$ cat src/rtl/dmem_arbiter_pkg.sv
// Shared types and helpers for the two-port data-memory arbiter.
package dmem_arbiter_pkg;

    localparam int unsigned NUM_DMEM_PORTS = 2;

    typedef enum logic [1:0] {
        MEM_BYTE = 2'b00,
        MEM_HALF = 2'b01,
        MEM_WORD = 2'b10
    } mem_size_e;

    typedef enum logic [1:0] {
        IDLE,
        ACCESS,
        MERGE,
        RESP
    } dmem_arb_state_e;

    // Misaligned half/word accesses and the reserved size code are rejected.
    function automatic logic dmem_req_bad(input logic [1:0] size, input logic [1:0] addr_lo);
        logic bad;
        case (size)
            2'b00:   bad = 1'b0;
            2'b01:   bad = addr_lo[0];
            2'b10:   bad = (addr_lo != 2'b00);
            default: bad = 1'b1;
        endcase
        return bad;
    endfunction

endpackage

$ cat src/rtl/dmem_lane_merge.sv
// Byte/half lane insertion for read-modify-write stores and lane extraction for loads.
module dmem_lane_merge
    import dmem_arbiter_pkg::*;
(
    input  logic [31:0] i_old_word,
    input  logic [31:0] i_wdata,
    input  logic [1:0]  i_size,
    input  logic [1:0]  i_addr_lo,
    output logic [31:0] o_merged,
    output logic [31:0] o_load_data
);

    logic [31:0] w_shifted;

    always_comb begin
        w_shifted = i_old_word >> {i_addr_lo, 3'b000};
        case (i_size)
            MEM_BYTE: o_load_data = {24'h0, w_shifted[7:0]};
            MEM_HALF: o_load_data = {16'h0, w_shifted[15:0]};
            default:  o_load_data = w_shifted;
        endcase
    end

    always_comb begin
        o_merged = i_old_word;
        case (i_size)
            MEM_BYTE: o_merged[{i_addr_lo, 3'b000} +: 8] = i_wdata[7:0];
            MEM_HALF: o_merged[{i_addr_lo[1], 4'b0000} +: 16] = i_wdata[15:0];
            default:  o_merged = i_wdata;
        endcase
    end

endmodule

$ cat src/rtl/dmem_arbiter.sv
// Two-port arbiter/sequencer for the single-port data memory, with sub-word RMW stores.
// Define DMEM_ARB_FIXED_PRIO_EN to give port 0 fixed priority instead of round-robin.
module dmem_arbiter
    import dmem_arbiter_pkg::*;
#(
    parameter int unsigned ADDRESS_WIDTH = 6,
    parameter int unsigned DATA_WIDTH    = 32
) (
    input  logic                                          i_clk,
    input  logic                                          i_rst_n,
    input  logic [NUM_DMEM_PORTS-1:0]                     i_req_valid,
    output logic [NUM_DMEM_PORTS-1:0]                     o_req_ready,
    input  logic [NUM_DMEM_PORTS-1:0]                     i_req_we,
    input  logic [NUM_DMEM_PORTS-1:0][1:0]                i_req_size,
    input  logic [NUM_DMEM_PORTS-1:0][ADDRESS_WIDTH+1:0]  i_req_addr,
    input  logic [NUM_DMEM_PORTS-1:0][DATA_WIDTH-1:0]     i_req_wdata,
    output logic [NUM_DMEM_PORTS-1:0]                     o_rsp_valid,
    output logic                                          o_rsp_err,
    output logic [DATA_WIDTH-1:0]                         o_rsp_rdata,
    output logic                                          o_mem_write_en,
    output logic [ADDRESS_WIDTH+1:0]                      o_mem_address,
    output logic [DATA_WIDTH-1:0]                         o_mem_write_data,
    input  logic [DATA_WIDTH-1:0]                         i_mem_read_data
);

    dmem_arb_state_e          r_state;
    dmem_arb_state_e          w_state_next;
    logic                     r_port;
    logic                     r_we;
    logic [1:0]               r_size;
    logic [ADDRESS_WIDTH+1:0] r_addr;
    logic [DATA_WIDTH-1:0]    r_wdata;
    logic [DATA_WIDTH-1:0]    r_old_word;
    logic                     r_err;
    logic [DATA_WIDTH-1:0]    r_rdata;

    logic                  w_grant_port;
    logic                  w_accept;
    logic                  w_req_bad;
    logic [DATA_WIDTH-1:0] w_lane_word;
    logic [DATA_WIDTH-1:0] w_merged;
    logic [DATA_WIDTH-1:0] w_load_data;

`ifdef DMEM_ARB_FIXED_PRIO_EN
    assign w_grant_port = i_req_valid[0] ? 1'b0 : 1'b1;
`else
    logic r_rr_ptr;

    assign w_grant_port = (&i_req_valid) ? r_rr_ptr : i_req_valid[1];

    always_ff @(posedge i_clk) begin
        if (!i_rst_n) begin
            r_rr_ptr <= 1'b0;
        end else if (w_accept) begin
            r_rr_ptr <= ~w_grant_port;
        end
    end
`endif

    assign w_accept  = (r_state == IDLE) && (|i_req_valid) && i_rst_n;
    assign w_req_bad = dmem_req_bad(i_req_size[w_grant_port], i_req_addr[w_grant_port][1:0]);

    // Loads extract from live read data; MERGE rebuilds from the captured old word.
    assign w_lane_word = (r_state == MERGE) ? r_old_word : i_mem_read_data;

    dmem_lane_merge u_lane_merge (
        .i_old_word  (w_lane_word),
        .i_wdata     (r_wdata),
        .i_size      (r_size),
        .i_addr_lo   (r_addr[1:0]),
        .o_merged    (w_merged),
        .o_load_data (w_load_data)
    );

    always_comb begin
        w_state_next     = r_state;
        o_req_ready      = '0;
        o_rsp_valid      = '0;
        o_rsp_err        = 1'b0;
        o_mem_write_en   = 1'b0;
        o_mem_write_data = '0;
        case (r_state)
            IDLE: begin
                if (w_accept) begin
                    o_req_ready[w_grant_port] = 1'b1;
                    w_state_next = w_req_bad ? RESP : ACCESS;
                end
            end
            ACCESS: begin
                if (r_we && (r_size == MEM_WORD)) begin
                    o_mem_write_en   = 1'b1;
                    o_mem_write_data = r_wdata;
                    w_state_next     = RESP;
                end else if (r_we) begin
                    w_state_next = MERGE;
                end else begin
                    w_state_next = RESP;
                end
            end
            MERGE: begin
                o_mem_write_en   = 1'b1;
                o_mem_write_data = w_merged;
                w_state_next     = RESP;
            end
            RESP: begin
                o_rsp_valid[r_port] = 1'b1;
                o_rsp_err           = r_err;
                w_state_next        = IDLE;
            end
            default: w_state_next = IDLE;
        endcase
        // Reset wins immediately so an abandoned MERGE never writes in the reset cycle.
        if (!i_rst_n) begin
            w_state_next     = IDLE;
            o_req_ready      = '0;
            o_rsp_valid      = '0;
            o_rsp_err        = 1'b0;
            o_mem_write_en   = 1'b0;
            o_mem_write_data = '0;
        end
    end

    assign o_mem_address = i_rst_n ? r_addr : '0;
    assign o_rsp_rdata   = i_rst_n ? r_rdata : '0;

    always_ff @(posedge i_clk) begin
        if (!i_rst_n) begin
            r_state    <= IDLE;
            r_port     <= 1'b0;
            r_we       <= 1'b0;
            r_size     <= 2'b00;
            r_addr     <= '0;
            r_wdata    <= '0;
            r_old_word <= '0;
            r_err      <= 1'b0;
            r_rdata    <= '0;
        end else begin
            r_state <= w_state_next;
            case (r_state)
                IDLE: begin
                    if (w_accept) begin
                        r_port  <= w_grant_port;
                        r_we    <= i_req_we[w_grant_port];
                        r_size  <= i_req_size[w_grant_port];
                        r_addr  <= i_req_addr[w_grant_port];
                        r_wdata <= i_req_wdata[w_grant_port];
                        r_err   <= w_req_bad;
                        if (w_req_bad) begin
                            r_rdata <= '0;
                        end
                    end
                end
                ACCESS: begin
                    if (!r_we) begin
                        r_rdata <= w_load_data;
                    end else if (r_size == MEM_WORD) begin
                        r_rdata <= '0;
                    end else begin
                        r_old_word <= i_mem_read_data;
                    end
                end
                MERGE: r_rdata <= '0;
                default: ;
            endcase
        end
    end

endmodule

$ cat config.mk
export PLATFORM = ihp-sg13g2
export DESIGN_NAME = dmem_arbiter
export DESIGN_NICKNAME = d
export VERILOG_FILES = /design/src/rtl/dmem_arbiter_pkg.sv /design/src/rtl/dmem_lane_merge.sv /design/src/rtl/dmem_arbiter.sv
export SDC_FILE = /design/constraint.sdc
export NUM_CORES = 1
export LEC_CHECK = 0
export ABC_CLOCK_PERIOD_IN_PS = 1100
export CORE_AREA = 20 20 193 196
export DETAILED_ROUTE_END_ITERATION = 10
export DIE_AREA = 0 0 213 216
export DONT_BUFFER_PORTS = 1
export PLACE_DENSITY_LB_ADDON = 0.1
export SYNTH_ARGS = -nofsm -noshare
export SYNTH_HDL_FRONTEND = slang
export SYNTH_SLANG_ARGS = --single-unit
$ cat constraint.sdc
create_clock -name i_clk -period 1.1 [get_ports i_clk]
set_input_delay 0.165 -clock i_clk [delete_from_list [all_inputs] [get_ports i_clk]]
set_output_delay 0.165 -clock i_clk [all_outputs]
set_load 0.02 [all_outputs]
==> results.toml, run 1 <==
[worst_setup_path]
critical_path_class = "reg2out"
slowest_delay_ns = 0.19
ff2ff_path_depth = 11
cp-endpoint = "o_mem_write_data[3]"
cp-end-kind = "primary output"
r2r_start = "r_state[1]"
r2r-end = "r_wdata[16]"
cp.arrival_ns = 1.35
worstPathRequired_ns = 0.94
cp-startpoint = "r_state[1]"
ff2ff_setup_slack_ns = -0.24
slowest_stage = "dfrbpq_2"
startpoint_type = "register"
cp_cell_sequence = "buf_1, nand2b_2, buf_1, nor3_2, o21ai_1, buf_4, o21ai_1, buf_4"
cp_max_fo = 8

[timing]
drv_fanout = 1
worst_slew_pin_slew_ns = 0.2257
skew_ns = 0.007836
min_period_ns = 1.519
hold_violations = 0
max_freq_mhz = 658.2
slew_viol_final = 0
slew_headroom_pct = 91.00
period_share_pct = 138.1
finalSetupViolations = 139
rsz0062_at_grt = "yes"
setup_ws_ns = -0.4193

[hold_path]
hold_depth = 2
hp-class = "in2reg"

[route]
num_vias = 7051
top_layer_used = "Metal5"
wire_per_inst_um = 32.15
wl_metal4_um = 1988
antenna_left = 0
drt_iter0_drc = 523
drc = 0
drt-total-wl_um = 37930
viasPerCell = 5.975
wl_metal2_um = 19680
dr_wl_metal3_um = 16250
drt_first_pass_iters = 4

[layout]
area_growth_pct = 35.22
drive_above_1_share_pct = 22.36
final_net_count = 1285
fin_util_pct = 60.70

[power_and_ir_drop]
leakagePower_nw = 845.3
net-switching-power_w = 0.002427
clkPwrFrac_pct = 30.2
p_per_area_nw_per_um2 = 660.9
seqPwrFrac_pct = 50.3
sw_frac_of_total_pct = 20.58
ir_drop_mv = 17.96
p_int_w = 0.009364
power_frac_comb_pct = 19.5

[die]
die_height_um = 216
die-width_um = 213
core_um2 = 29390
die_area_um2 = 46010
rows = 45
tapCellCount = 0
pin_count = 200
initial_utilization_pct = 44.89

[synthesis]
yosysMostFrequentCell = "dfrbpq_1"
avgSynthCellArea_um2 = 15.08
synth_warnings = 1
yosysTopAreaCell = "dfrbpq_1"
synth_top_area_share_pct = 41.59
ys_seq_elements = 112
synthDistinctLibCells = 32
ys_top_cells_by_area = "dfrbpq_1 42%, mux2_1 12%, o21ai_1 6.5%, nand2_1 5.9%, nor2_1 5.8%"
ys_seq_area_share_pct = 41.59
synth_common_cells = "112 x dfrbpq_1, 107 x nand2_1, 105 x nor2_1, 95 x o21ai_1, 84 x mux2_1"
synth.cell_area_um2 = 13190
synthCells = 875
synth_top_flop_cell = "dfrbpq_1"

[global_routing]
overflow = 0
grt_pass1_wl_um = 54430
grt_max_degree = 47
antenna_found_initial = 0
grt_pass1_vias = 7062
grtUsageTotal_pct = 10.71

[placement]
globalplace.congestion = 0.5956
io_buffers = 0
dp_slack_ns = -0.1199
hpwlAfterDp_um = 30250

[clocking]
htreeDepth = 4
clock-root-buffer = "buf_8"
cts_tree = "built"
cts.sinks = 112
clkLatencyLatePin_ns = 0.31
numCtsBuffers = 17
cts_buffer_depth = 2
path_clk_slew_ns = 0.03

[job]
maxCapViolations = 0

[outcome]
status = "finished, violations left"
violations = "max-fanout violations, negative setup slack"
## worst min path at each step
stage,start,end,slack (ns)
2_1_floorplan,r_err,r_err,0.27
3_3_place_gp,i_mem_read_data[3],r_old_word[3],0.27
3_5_place_dp,i_mem_read_data[6],r_old_word[6],0.28
4_1_cts,i_rst_n,r_rdata[19],0.03
5_1_grt,i_req_size[0],r_size[0],0.06
6_report,i_rst_n,r_rdata[7],0.01
## metal layers
layer | up-vias | GRT usage, %
Metal1 | 3541 | -
Metal2 | 3264 | 27.02
Metal3 | 244 | 16.38
Metal4 | 2 | 0.5958
Metal5 | - | 0
## worst max-delay path, delay by kind of cell (launching register included)
| kind | cells | cell delay, ns |
|---|---|---|
| compound gates | 2 | 0.22 |
| buf+inv | 4 | 0.45 |
| flops | 1 | 0.19 |
| simple gates | 2 | 0.19 |
## through the flow
step | TNS [ns] | instance area, µm² | power, W | std cells | hold slack, ns
2_1_floorplan | -1.846 | 14190 | 0.007269 | 986 | 0.2667
3_3_place_gp | -4.031 | 15250 | 0.007820 | 1082 | 0.2745
3_5_place_dp | -7.062 | 15250 | 0.007849 | 1082 | 0.2786
4_1_cts | -18.69 | 17140 | 0.01167 | 1162 | 0.03178
5_1_grt | -33.78 | 17820 | 0.01216 | 1176 | 0.05674
6_report | -24.06 | 17840 | 0.01179 | 1180 | 0.01450
## kinds of logic after synthesis
family / share of synthesized area (%)
multiplexers: 14.17
buffers and inverters: 8.582
AND/OR/NAND/NOR: 20.08
AO/OA/AOI/OAI: 15.53
flip-flops: 41.59
other: 0.05501
## final cells by class
class	instances	area, µm²
timing repair buffer	237	3317
antenna	4	21.77
inverter	53	290.3
tie	112	812.9
multi-input combinational	630	7043
fill	1575	11550
sequential	112	5498
clock buffer	32	858.2
## sequential cells by signal (all words and copies together) (netlist names)
register,cells
r_addr,8
r_old_word,32
r_port,1
r_rdata,32
r_rr_ptr,1
r_state,2
r_we,1
r_size,2
r_wdata,32
r_err,1
## layout by cell type, fill, tap and decap left out, drive strengths merged, types with 8 or more instances in the layout
cell type	n
nor2	108
mux4	8
a221oi	8
a21oi	55
tiehi	112
nand2	115
dfrbpq	112
o21ai	95
and2	10
inv	53
a22oi	34
mux2	86
a21o	16
nor2b	10
buf	236
nand2b	31
nor3	41
dlygate4sd3	33
## repair_timing
item,4_1_cts,5_1_grt
hold buffers,33,0
setup buffers,15,18
endpoints found under the setup margin,140,147
resized for setup,73,99
endpoints found under the hold margin,35,0
pin swaps,45,41
## power groups by stage
stage,Clock (W),Combinational [W],Sequential [W]
after floorplan,0,0.00134,0.00593
after global placement,0,0.00185,0.00597
after detailed placement,0,0.00187,0.00597
after CTS,0.00362,0.00212,0.00593
after global routing,0.00376,0.00245,0.00595
final,0.00357,0.00229,0.00593
No activity file was read; power rests on OpenSTA's default activity.
==> run 2: changes to the inputs <==
--- a/config.mk
+++ b/config.mk
@@ -5,12 +5,13 @@
 export SDC_FILE = /design/constraint.sdc
 export NUM_CORES = 1
 export LEC_CHECK = 0
-export ABC_CLOCK_PERIOD_IN_PS = 1100
+export ABC_CLOCK_PERIOD_IN_PS = 1550
 export CORE_AREA = 20 20 193 196
 export DETAILED_ROUTE_END_ITERATION = 10
 export DIE_AREA = 0 0 213 216
 export DONT_BUFFER_PORTS = 1
 export PLACE_DENSITY_LB_ADDON = 0.1
+export SLEW_MARGIN = 10
 export SYNTH_ARGS = -nofsm -noshare
 export SYNTH_HDL_FRONTEND = slang
 export SYNTH_SLANG_ARGS = --single-unit
==> constraint.sdc (replaced) <==
create_clock -name i_clk -period 1.55 [get_ports i_clk]
set_input_delay 0.2325 -clock i_clk [delete_from_list [all_inputs] [get_ports i_clk]]
set_output_delay 0.2325 -clock i_clk [all_outputs]
set_load 0.02 [all_outputs]
==> results.toml, run 2 (synthesis gave the netlist of run 1 again) <==
[timing]
holdWs_ns = 0.03391
worst_slew_pin_slew_ns = 0.3267
max_freq_mhz = 620.0
slew_viol_final = 0
drv_fanout = 1
hold_violations = 0
setup_ws_ns = -0.06296
finalSetupViolations = 22
min_period_ns = 1.613
slew_headroom_pct = 86.97
skew_ns = 0.005605
rsz0062_at_grt = "yes"
period_share_pct = 104.1

[global_routing]
antenna_found_initial = 0
overflow = 0
grtUsageTotal_pct = 9.909
grt_max_degree = 49
grt_pass1_vias = 6743
grt_pass1_wl_um = 50690

[placement]
io_buffers = 0
dpl_cell_area_um2 = 14340
dp_slack_ns = 0.09001
hpwlAfterDp_um = 28240
globalplace.congestion = 0.5885

[route]
drt-total-wl_um = 34740
dr_wl_metal3_um = 15920
drt_first_pass_iters = 5
drc = 0
num_vias = 6519
drt_iter0_drc = 386
wire_per_inst_um = 31.87
viasPerCell = 5.981
wl_metal4_um = 1346
wl_metal2_um = 17470
antenna_left = 0

[worst_setup_path]
critPathBufInv = 6
r2r_start = "r_state[1]"
ff2ff_path_depth = 10
critical_path_class = "reg2out"
worstPathRequired_ns = 1.32
r2r-end = "r_rdata[1]"
cp_max_fo = 6
cp-startpoint = "r_state[1]"
critical_path.top_delay_family = "buffers and inverters"
worstSetupPathDepth = 10
slowest_delay_ns = 0.19
startpoint_type = "register"
ff2ff_setup_slack_ns = 0.13
cp_cell_sequence = "buf_1, nand2b_2, buf_1, buf_1, nor2_2, buf_8, buf_1, nand2b_1, a21oi_2, buf_8"
cp.arrival_ns = 1.38
cp-endpoint = "o_mem_write_data[8]"
slowest_stage = "dfrbpq_2"
cp-end-kind = "primary output"
cpMostUsedCell = "buf_1"

[die]
die_area_um2 = 46010
rows = 45
pin_count = 200
tapCellCount = 0
die-width_um = 213
initial_utilization_pct = 44.89
core_um2 = 29390
die_height_um = 216

[clocking]
numCtsBuffers = 17
cts_tree = "built"
clkLatencyLatePin_ns = 0.31
cts.sinks = 112
htreeDepth = 4
hold_buffers = 0
clock-root-buffer = "buf_8"
cts_buffer_depth = 2
path_clk_slew_ns = 0.03

[layout]
multi_input_area_um2 = 6686
final_common_cell = "tiehi"
fin_area_um2 = 15840
reg_top3 = "r_old_word (32), r_rdata (32), r_wdata (32)"
final_cell_mix = "112 x tiehi, 108 x dfrbpq_1, 101 x nor2_1"
regArea_um2 = 5494
area_growth_pct = 20.05
fin_util_pct = 53.89
drive_above_1_share_pct = 12.39
nFillCells = 1720
antenna-diode-count = 0
final_net_count = 1214

[job]
maxCapViolations = 0

[power_and_ir_drop]
net-switching-power_w = 0.001580
seqPwrFrac_pct = 54.0
leakagePower_nw = 926.1
clkPwrFrac_pct = 30.6
power_frac_comb_pct = 15.5
p_per_area_nw_per_um2 = 493.2
p_int_w = 0.006232
sw_frac_of_total_pct = 20.23
ir_drop_mv = 8.081

[outcome]
violations = "max-fanout violations, negative setup slack"
status = "finished, violations left"

[hold_path]
hold_start = "i_mem_read_data[18]"
hp-class = "in2reg"
## run 2: cell types whose count changed in the layout (fill, tap and decap cells not counted), sizes merged
| cell | delta |
|---|---|
| dlygate4sd3 | -33 |
| buf | -53 |
| antennanp | -4 |
## run 2: layer usage
| metal | up-vias | part of all wire (%) | GRT usage (%) |
|---|---|---|---|
| Metal1 | 3359 | - | - |
| Metal2 | 3010 | 50 | 24.11 |
| Metal3 | 150 | 46 | 16.03 |
| Metal4 | 0 | 3.9 | 0.3310 |
| Metal5 | - | 0 | 0 |
## run 2: power groups by stage
stage	combinational (W)	clock (W)	sequential [W]
after floorplan	0.000921	0	0.00421
after global placement	0.00109	0	0.00425
after detailed placement	0.00109	0	0.00425
after CTS	0.00115	0.00243	0.00422
after global routing	0.00132	0.00253	0.00423
final	0.00121	0.00239	0.00422
## run 2: worst min path at each step
stage,endpoint,slack [ns],depth (start not counted)
final,r_old_word[18],0.03,2
after floorplan,r_err,0.27,2
after global placement,r_err,0.28,2
after detailed placement,r_err,0.28,2
after global routing,r_old_word[2],0.003,2
after CTS,r_old_word[2],0.01,2
## run 2: worst reg2reg max path, stage delays in order (launching register included)
cell      delay [ns]
dfrbpq_2        0.19
buf_1           0.08
nand2b_2        0.05
buf_1           0.08
buf_1           0.07
buf_4           0.11
buf_2           0.16
mux4_1          0.31
nand2_1         0.07
a21o_1          0.12
o21ai_1         0.05
## run 2: final cells by class
cell class | instances | share of cell area [%]
Clock buffer | 17 | 4.731
Inverter | 53 | 1.833
Multi-Input combinational cell | 630 | 42.21
Sequential cell | 112 | 34.69
Tie cell | 112 | 5.132
Timing Repair Buffer | 166 | 11.41
## run 2: per-stage QoR
stage / instances / setup TNS (ns) / total power [W]
final: 1090 / -0.6231 / 0.007813
after global routing: 1090 / -3.718 / 0.008082
after CTS: 1079 / -0.3371 / 0.007799
after detailed placement: 1046 / 0 / 0.005343
after global placement: 1046 / 0 / 0.005339
after floorplan: 986 / 0 / 0.005127
## run 2: timing repair
item	CTS	global route
pin swaps	21	14
setup buffers	17	14
endpoints found under the setup margin	32	72
resized for setup	47	29
==> run 3: changes to the inputs <==
--- a/config.mk
+++ b/config.mk
@@ -6,12 +6,13 @@
 export NUM_CORES = 1
 export LEC_CHECK = 0
 export ABC_CLOCK_PERIOD_IN_PS = 1550
-export CORE_AREA = 20 20 193 196
+export CORE_AREA = 22 22 208 211
 export DETAILED_ROUTE_END_ITERATION = 10
-export DIE_AREA = 0 0 213 216
+export DIE_AREA = 0 0 230 233
 export DONT_BUFFER_PORTS = 1
 export PLACE_DENSITY_LB_ADDON = 0.1
 export SLEW_MARGIN = 10
 export SYNTH_ARGS = -nofsm -noshare
 export SYNTH_HDL_FRONTEND = slang
+export SYNTH_HIERARCHICAL = 1
 export SYNTH_SLANG_ARGS = --single-unit
==> results.toml, run 3 <==
[layout]
fin_cells = 1309
fin_util_pct = 51.86
final_common_cell = "buf_1"
reg_top3 = "r_old_word (32), r_rdata (32), r_wdata (32)"
drive_above_1_share_pct = 11.38
area_growth_pct = 16.16
antenna-diode-count = 0
final_net_count = 1433
nFillCells = 2057
final_cell_mix = "135 x buf_1, 116 x nand2_1, 112 x tiehi"

[power_and_ir_drop]
p_per_area_nw_per_um2 = 477.6
ir_drop_mv = 14.47
leakagePower_nw = 1111

[job]
maxCapViolations = 0

[synthesis]
synth_warnings = 4
ys_seq_area_share_pct = 35.73
synth_common_cells = "120 x nand2_1, 112 x dfrbpq_1, 97 x mux2_1, 94 x and2_1, 83 x nor2_1"
avgSynthCellArea_um2 = 14.28
yosysMostFrequentCell = "nand2_1"
ys_top_cells_by_area = "dfrbpq_1 36%, mux2_1 11%, nand2_1 5.7%, and2_1 5.6%, a22oi_1 4.7%"
ys_seq_elements = 112
synth.cell_area_um2 = 15360
synthDistinctLibCells = 34
synth_top_area_share_pct = 35.73
yosysTopAreaCell = "dfrbpq_1"
synthCells = 1076
synth_top_flop_cell = "dfrbpq_1"

[worst_setup_path]
slowest_delay_ns = 0.21
startpoint_type = "register"
critical_path.top_delay_family = "buffers and inverters"
critical_path_class = "reg2out"
slowest_stage = "mux2_2"
cp-end-kind = "primary output"
cp.arrival_ns = 1.43
worstPathRequired_ns = 1.32
critPathBufInv = 4
cp_max_fo = 8
cp_cell_sequence = "nand2b_2, buf_4, buf_8, buf_16, mux2_2, mux2_1, a22oi_1, nor2_1, buf_2"

[die]
tapCellCount = 0
die_height_um = 233
core_um2 = 34410
die_area_um2 = 53590
initial_utilization_pct = 44.64
pin_count = 200
die-width_um = 230
rows = 49

[clocking]
htreeDepth = 4
clkLatencyLatePin_ns = 0.31
numCtsBuffers = 17
clock-root-buffer = "buf_8"
path_clk_slew_ns = 0.03
cts_buffer_depth = 2
cts_tree = "built"
cts.sinks = 112

[hold_path]
hp-class = "in2reg"

[timing]
period_share_pct = 107.5
drv_fanout = 1
finalSetupViolations = 30
rsz0062_at_grt = "yes"
slew_viol_final = 0
setup_ws_ns = -0.1162
worst_slew_pin_slew_ns = 0.2972
holdWs_ns = 0.03203
max_freq_mhz = 600.2
skew_ns = 0.007017
slew_headroom_pct = 88.15
setup_tns_ns = -1.965
min_period_ns = 1.666
hold_violations = 0

[global_routing]
grt_pass1_wl_um = 60760
grt_pass1_vias = 8366
grt_max_degree = 87
antenna_found_initial = 0
grtUsageTotal_pct = 10.25
overflow = 0

[route]
drc = 0
num_vias = 8312
drt_iter0_drc = 530
drt_first_pass_iters = 4
viasPerCell = 6.350
antenna_left = 0
drt-total-wl_um = 41800
wire_per_inst_um = 31.93

[placement]
hpwlAfterDp_um = 34300
dp_slack_ns = 0.06241
placed_cells = 1267
io_buffers = 0
globalplace.congestion = 0.5876

[outcome]
violations = "max-fanout violations, negative setup slack"
status = "finished, violations left"
[run 3: area by class of cell]
type	instances	area (µm²)	area share [%]
multi-input cells	804	8528	47.79
inverters	49	275.8	1.546
repair buffers	215	1983	11.11
clock buffers	17	749.3	4.200
tie cells	112	812.9	4.556
flip-flops and latches	112	5494	30.79
[run 3: cells by family after synthesis]
kind of cell / after synthesis / share of synthesized area [%]
compound gates: 194 / 13.65
flops: 112 / 35.73
mux: 97 / 11.46
simple gates: 513 / 29.82
other cells: 1 / 0.04726
buf+inv: 159 / 9.298
[run 3: report_power, final]
part,switching (W),total (W),internal (W)
sequential,0.000124,0.00428,0.00416
combinational,0.00105,0.00185,0.000805
clock,0.000842,0.00239,0.00155
total,0.00201,0.00852,0.00651
[run 3: routing by layer]
metal,global-route usage (%),share of wire [%],wire length (µm),vias up
Metal1,-,-,-,4178
Metal2,24.55,49,20640,3888
Metal3,17.04,46,19440,246
Metal4,0.1141,4.1,1719,0
Metal5,0,0,0,-
[run 3: per-stage QoR]
step / instance area, µm² / total power (W)
floorplan: 16170 / 0.005559
detailed placement: 16580 / 0.005998
global route: 17840 / 0.008855
finish: 17840 / 0.008522
CTS: 17520 / 0.008470
global placement: 16580 / 0.005985
[run 3: worst paths after layout]
kind                                 start                  end  slack (ns)  depth (start not counted)
worst min register to register       r_err                r_err        0.29                          2
worst max-delay path            r_state[0]  o_mem_write_data[4]       -0.12                          9
worst min-delay path               i_rst_n               r_port        0.03                          1
worst max register to register  r_state[0]          r_rdata[14]        0.10                         11
[run 3: repair_timing]
action,CTS,global route
setup endpoints to repair,33,33
setup buffers,9,16
hold buffers,0,0
gates resized for setup,36,35
pin swaps,10,23
